--- src/rtl/reciprocal_nr_seq_if.sv ---
// Request/result bundle for the sequential Newton-Raphson reciprocal unit.
interface reciprocal_nr_seq_if;
  logic        start;
  logic [15:0] din;
  logic        busy;
  logic        done;
  logic [23:0] dout;
  logic        dz;
  logic [3:0]  iter_cnt;

  modport master (output start, din, input busy, done, dout, dz, iter_cnt);
  modport slave  (input start, din, output busy, done, dout, dz, iter_cnt);
endinterface

--- src/rtl/reciprocal_nr_seq.sv ---
// Multi-cycle 1/x for a 16-bit unsigned integer, result in unsigned [4:-19].
// One shared 24x24 multiplier and one 24-bit subtractor are stepped by the FSM.
module reciprocal_nr_seq #(
  parameter int unsigned MAX_ITER = 8
) (
  input  logic               clk,
  input  logic               rst,
  reciprocal_nr_seq_if.slave bus
);

  localparam logic [23:0] C_A    = 24'h0F0F0D;
  localparam logic [23:0] C_B    = 24'h169696;
  localparam logic [23:0] C_HALF = 24'h040000;
  localparam logic [23:0] C_TWO  = 24'h100000;
  localparam logic [3:0]  C_MAX  = 4'(MAX_ITER);

  typedef enum logic [3:0] {
    IDLE, SCALE, MUL_A, SUB_B, MUL_SCALED, SUB_2, MUL_NEW, CHECK_EQ, ASSIGN_NEW, DENORM
  } state_t;

  state_t      r_state;
  state_t      w_state_nxt;

  logic [23:0] r_s;
  logic [23:0] r_x;
  logic [23:0] r_t;
  logic [4:0]  r_sh;
  logic [3:0]  r_cnt;
  logic [23:0] r_dout;
  logic        r_dz;
  logic [3:0]  r_iter;
  logic        r_done;

  logic [23:0] w_mul_a;
  logic [23:0] w_mul_b;
  logic [47:0] w_prod;
  logic [23:0] w_mul_res;
  logic [23:0] w_sub_a;
  logic [23:0] w_sub_b;
  logic [23:0] w_diff;
  logic        w_unused;

  assign w_prod    = w_mul_a * w_mul_b;
  assign w_mul_res = w_prod[42:19];
  assign w_unused  = ^{w_prod[47:43], w_prod[18:0]};
  assign w_diff    = w_sub_a - w_sub_b;

  always_ff @(posedge clk or posedge rst) begin
    if (rst) r_state <= IDLE;
    else     r_state <= w_state_nxt;
  end

  // Next state plus operand steering for the shared multiplier/subtractor.
  always_comb begin
    w_state_nxt = r_state;
    w_mul_a     = r_x;
    w_mul_b     = r_t;
    w_sub_a     = C_TWO;
    w_sub_b     = r_t;
    case (r_state)
      IDLE:       if (bus.start && (bus.din != 16'd0)) w_state_nxt = SCALE;
      SCALE:      if (r_s >= C_HALF) w_state_nxt = MUL_A;
      MUL_A: begin
        w_mul_a     = r_s;
        w_mul_b     = C_A;
        w_state_nxt = SUB_B;
      end
      SUB_B: begin
        w_sub_a     = C_B;
        w_sub_b     = r_x;
        w_state_nxt = MUL_SCALED;
      end
      MUL_SCALED: begin
        w_mul_a     = r_x;
        w_mul_b     = r_s;
        w_state_nxt = SUB_2;
      end
      SUB_2:      w_state_nxt = MUL_NEW;
      MUL_NEW:    w_state_nxt = CHECK_EQ;
      CHECK_EQ:   w_state_nxt = ((r_t == r_x) || (r_cnt >= C_MAX)) ? DENORM : ASSIGN_NEW;
      ASSIGN_NEW: w_state_nxt = MUL_SCALED;
      DENORM:     w_state_nxt = IDLE;
      default:    w_state_nxt = IDLE;
    endcase
  end

  always_ff @(posedge clk or posedge rst) begin
    if (rst) begin
      r_s    <= '0;
      r_x    <= '0;
      r_t    <= '0;
      r_sh   <= '0;
      r_cnt  <= '0;
      r_dout <= '0;
      r_dz   <= 1'b0;
      r_iter <= '0;
      r_done <= 1'b0;
    end else begin
      r_done <= 1'b0;
      case (r_state)
        IDLE: begin
          if (bus.start) begin
            if (bus.din == 16'd0) begin
              r_dout <= '1;
              r_dz   <= 1'b1;
              r_iter <= '0;
              r_done <= 1'b1;
            end else begin
              r_s   <= {8'b0, bus.din};
              r_sh  <= 5'd19;
              r_cnt <= '0;
            end
          end
        end
        SCALE: begin
          if (r_s < C_HALF) begin
            r_s  <= r_s << 1;
            r_sh <= r_sh - 5'd1;
          end
        end
        MUL_A:      r_x <= w_mul_res;
        SUB_B:      r_x <= w_diff;
        MUL_SCALED: r_t <= w_mul_res;
        SUB_2:      r_t <= w_diff;
        MUL_NEW: begin
          r_t   <= w_mul_res;
          r_cnt <= r_cnt + 4'd1;
        end
        ASSIGN_NEW: r_x <= r_t;
        DENORM: begin
          // X approximates 2^19/S with S = din<<n, so undoing the scaling is X>>(19-n).
          r_dout <= r_x >> r_sh;
          r_dz   <= 1'b0;
          r_iter <= r_cnt;
          r_done <= 1'b1;
        end
        default: ;
      endcase
    end
  end

  assign bus.busy     = (r_state != IDLE);
  assign bus.done     = r_done;
  assign bus.dout     = r_dout;
  assign bus.dz       = r_dz;
  assign bus.iter_cnt = r_iter;

endmodule
--- src/flat_wrapper.sv ---
// flat-port wrapper written by rule: the top's interface ports become plain ports
module reciprocal_nr_seq_flat 
#(
  parameter int unsigned MAX_ITER = 8
)
  (clk, rst, bus_start, bus_din, bus_busy, bus_done, bus_dout, bus_dz, bus_iter_cnt);
  reciprocal_nr_seq_if bus_i ();
  input  logic clk;
  input  logic rst;
  input wire logic [$bits(bus_i.start)-1:0] bus_start;
  input wire logic [$bits(bus_i.din)-1:0] bus_din;
  output wire logic [$bits(bus_i.busy)-1:0] bus_busy;
  output wire logic [$bits(bus_i.done)-1:0] bus_done;
  output wire logic [$bits(bus_i.dout)-1:0] bus_dout;
  output wire logic [$bits(bus_i.dz)-1:0] bus_dz;
  output wire logic [$bits(bus_i.iter_cnt)-1:0] bus_iter_cnt;
  assign bus_i.start = bus_start;
  assign bus_i.din = bus_din;
  assign bus_busy = bus_i.busy;
  assign bus_done = bus_i.done;
  assign bus_dout = bus_i.dout;
  assign bus_dz = bus_i.dz;
  assign bus_iter_cnt = bus_i.iter_cnt;
  reciprocal_nr_seq #(.MAX_ITER(MAX_ITER)) u_core (.clk(clk), .rst(rst), .bus(bus_i));
endmodule
--- config.mk ---
export PLATFORM = ihp-sg13g2
export DESIGN_NAME = reciprocal_nr_seq_flat
export DESIGN_NICKNAME = d
export VERILOG_FILES = /design/src/rtl/reciprocal_nr_seq_if.sv /design/src/rtl/reciprocal_nr_seq.sv /design/src/flat_wrapper.sv
export SDC_FILE = /design/constraint.sdc
export NUM_CORES = 2
export LEC_CHECK = 0
export BUFFER_PORTS_ARGS = -buffer_cell sg13g2_buf_2
export CAP_MARGIN = 40
export CELL_PAD_IN_SITES_DETAIL_PLACEMENT = 1
export CELL_PAD_IN_SITES_GLOBAL_PLACEMENT = 1
export CORE_ASPECT_RATIO = 0.6
export CORE_UTILIZATION = 51
export DETAILED_ROUTE_END_ITERATION = 16
export PLACE_DENSITY_LB_ADDON = 0.3
export SLEW_MARGIN = 20
export SYNTH_ARGS = -nofsm -noshare
export SYNTH_HDL_FRONTEND = slang
export SYNTH_SLANG_ARGS = --single-unit
--- constraint.sdc ---
create_clock -name clk -period 6 [get_ports clk]
set_clock_uncertainty 0.1 [all_clocks]
set_input_delay 0.3 -clock clk [delete_from_list [all_inputs] [get_ports clk]]
set_output_delay 0.3 -clock clk [all_outputs]
set_load 0.005 [all_outputs]
==> key figures <==
Critical path
  • Worst Path Arrival: 6530 ps
  • CP Max Fanout: 8
  • WP buf/inv: 9
  • Critical path data required time: 6050 ps
  • Slowest cell on crit path: or4_1
  • Top delay family on crit path: simple AND/OR/NAND/NOR gates
  • Crit Path Class: reg2reg
  • CP Launch Type: flop
  • Worst Setup End Kind: flop
  • CP peak stage delay: around 270 ps

Placed design
  • Placed cell areas: about 0.065 mm²
  • Post-place setup slack: -574.8 ps
  • Placer congestion estimate: 0.6217
  • Buffers added on ports: 49
  • HPWL Detailed: 180400 µm

Route
  • Drt first pass iters: 5
  • Post-route ant nets: 0
  • Residual DRC: 0
  • Via density: 7.408
  • Total wire length: approximately 240000 µm
  • Per-cell routed wire length: 37.45 µm
  • Total number of vias: approximately 47000
  • Starting DRT DRC Count: 3969

Final layout
  • Area grow syn2layout: 6.228%
  • Finished Cell Area: 0.07028 mm²
  • Share of cells above drive strength 1: 8.624%
  • Antenna cells: 0
  • Nets: 6374
  • Reg area: 0.005641 mm²
  • Fillers: 10080
  • Layout Utilization: 54.82%
  • Area of the multi-input gates: 0.05178 mm²

Global routing
  • Vias in the first global route: 45230
  • Antenna violations before repair: 0
  • First-pass GRT wire length: 337200 µm
  • Total track usage: 18.21%
  • Largest net degree at the start of global routing: 17
  • Overflow after GRT: 0

Timing
  • Slew HR: roughly 71%
  • Max-fanout violation count: 1
  • Final hold violation count: 0
  • Tightest Pin Transition: 718.5 ps
  • PnR worst setup slack: -487.0 ps
  • Count of final setup violators: 22
  • Unrepaired setup endpoints after global routing: true
  • Minimum clock period: between 6000 and 7000 ps
  • Fin crit share: 108.1%
  • Max-slew violations: 0
  • Fmax: about 150 MHz

Yosys
  • Mapped cell area: 0.06616 mm²
  • Synthesized area per cell: 11.20 µm²
  • Number of synthesized register bits: roughly 120
  • Gate Count Post-Synth: between 5000 and 6000
  • Syn nets: 5929
  • Post-synth cell types: 42
  • Register area share after synthesis: under 10%
  • Yosys warnings: 1

Floorplanning
  • Die Area: 0.1570 mm²
  • Initial Util: roughly half
  • Die Height: 314 µm
  • Rows: 73
  • DIE WIDTH: 500.0 µm
  • I/O pin cnt: 50
  • TAP cells: 0
  • Core ar.: 0.1282 mm²

Clock tree
  • Root Buffer Master: buf_16
  • H-tree levels: 5
  • Sink Count: 115
  • CTS Buffer Depth: 3
  • Total CTS buffers: 49
  • Skew-Pair Late Insertion Delay: a little under 300 ps
  • CTS clock-pin slew for the worst setup and hold paths: 20 ps
  • TritonCTS clock tree: done
  • Cts hold-fix bufs: 0

Outcome
  • Failing checks: max-fanout violations, negative setup slack
  • Status: complete, but fails checks

Worst hold path
  • Worst min path class: in2reg

Run
  • Maximum capacitance violations: 0
## cell usage after synthesis
| cell | number | area [µm²] |
|---|---|---|
| nand2_1 | 775 | 5625 |
| xnor2_1 | 689 | 10000 |
| o21ai_1 | 600 | 5443 |
| nor2_1 | 524 | 3803 |
| a21oi_1 | 445 | 4037 |
| buf_1 | 395 | 2867 |
| xor2_1 | 204 | 2961 |
| nand3_1 | 192 | 1742 |
| a22oi_1 | 183 | 1985 |
| a221oi_1 | 182 | 2642 |
| nand4_1 | 162 | 1764 |
| buf_2 | 155 | 1406 |
| a21o_1 | 151 | 1918 |
| and2_1 | 141 | 1279 |
| buf_4 | 122 | 1771 |
| dfrbpq_1 | 115 | 5634 |
| or3_1 | 110 | 1397 |
| inv_1 | 101 | 549.8 |
| nor3_1 | 85 | 771.1 |
| mux2_1 | 83 | 1506 |
| buf_8 | 80 | 1887 |
| or2_1 | 72 | 653.2 |
| nand2b_1 | 69 | 626.0 |
| and3_1 | 64 | 812.9 |
| nor2b_1 | 55 | 499.0 |
| nor4_1 | 38 | 413.7 |
| and4_1 | 21 | 304.8 |
| a21oi_2 | 19 | 275.8 |
| buf_16 | 15 | 680.4 |
| or4_1 | 12 | 174.2 |
| nand2_2 | 11 | 119.8 |
| nand3b_1 | 10 | 127.0 |
| nor4_2 | 8 | 174.2 |
| nor2_2 | 7 | 76.20 |
| nor3_2 | 6 | 97.98 |
| nor2b_2 | 3 | 38.10 |
| a21o_2 | 1 | 14.52 |
| inv_2 | 1 | 7.258 |
| inv_4 | 1 | 10.89 |
| mux4_1 | 1 | 38.10 |
| or2_2 | 1 | 10.89 |
| or3_2 | 1 | 14.52 |
## sequential cells by signal (all words and copies together) (netlist names)
| signal | cells |
|---|---|
| u_core.r_cnt | 4 |
| u_core.bus.done | 1 |
| u_core.bus.dz | 1 |
| u_core.r_sh | 5 |
| u_core.r_x | 24 |
| u_core.r_t | 24 |
| u_core.r_state | 4 |
| u_core.bus.dout | 24 |
| u_core.bus.iter_cnt | 4 |
| u_core.r_s | 24 |
## worst min-delay path, cell delays in order
cell,delay [ps]
buf_2,60
a21oi_1,70
o21ai_1,60
## logic make-up after synthesis
logic type / count (synthesis) / synth area share, %
buf+inv: 870 / 13.87
simple gates: 2367 / 31.02
xor+xnor: 893 / 19.59
compound gates: 1581 / 24.66
flops: 115 / 8.516
mux: 84 / 2.334
## cell usage in the layout (no fill, tap or decap), types with 68 or more instances in the layout
master    Yosys  routed
a21o_1      151     148
and2_1      141     131
buf_1       395     826
o21ai_1     600     600
xnor2_1     689     689
or2_1        72      71
nand4_1     162     162
a221oi_1    182     182
nand3_1     192     192
buf_2       155     239
nand2b_1     69      68
a21oi_1     445     418
inv_1       101     114
nor3_1       85      78
nand2_1     775     758
or3_1       110     101
mux2_1       83      83
a22oi_1     183     183
dfrbpq_1    115     111
nor2_1      524     516
xor2_1      204     204
## timing repair
| item | 4_1_cts | 5_1_grt |
|---|---|---|
| resized for setup | 112 | 114 |
| setup buffers | 157 | 142 |
| pin swaps | 152 | 183 |
| endpoints found under the setup margin | 28 | 31 |
## area by class of cell
type                            instances  share of cell area, %
Sequential cell                       115                  8.026
Multi-Input combinational cell       4925                  73.67
Timing Repair Buffer                 1161                  14.23
Clock buffer                           49                  3.162
Clock inverter                         13                 0.1007
Inverter                              103                 0.8080
## path summary, 6_finish.rpt
check	startpoint	endpoint	slack [ps]	cells past startpoint
min in group asynchronous	rst	u_core.r_s[6]$_DFFE_PP0P_	240	2
worst max register to register	u_core.r_state[0]$_DFFE_PP0P_	u_core.r_x[23]$_DFFE_PP0P_	-490	40
worst max-delay path	u_core.r_state[0]$_DFFE_PP0P_	u_core.r_x[23]$_DFFE_PP0P_	-490	40
max in group asynchronous	rst	u_core.r_t[22]$_DFFE_PP0P_	4090	7
worst min-delay path	bus_din[10]	u_core.r_s[10]$_DFFE_PP0P_	140	3
worst min register to register	u_core.bus.iter_cnt[3]$_DFFE_PP0P_	u_core.bus.iter_cnt[3]$_DFFE_PP0P_	200	2
## stage by stage
step	TNS [ps]	instances	hold slack [ps]
2_1_floorplan	0	5910	172.7
3_3_place_gp	-3247	6008	183.9
3_5_place_dp	-5973	6008	184.9
4_1_cts	-2.653	6225	105.8
5_1_grt	-11910	6366	128.6
6_report	-5355	6366	141.8
## routing by layer
layer   wire length, µm  share of wire, %  vias up  global-route usage, %
Metal5             5936               2.5        -                  1.113
Metal4            23640               9.9      293                  1.477
Metal3           113300                48     3435                  32.64
Metal2            95510                40    22260                  37.96
Metal1                -                 -    21170                      -
Power is not shown: default switching activity piles up to over one toggle a cycle in this logic, so the estimate is an artifact.
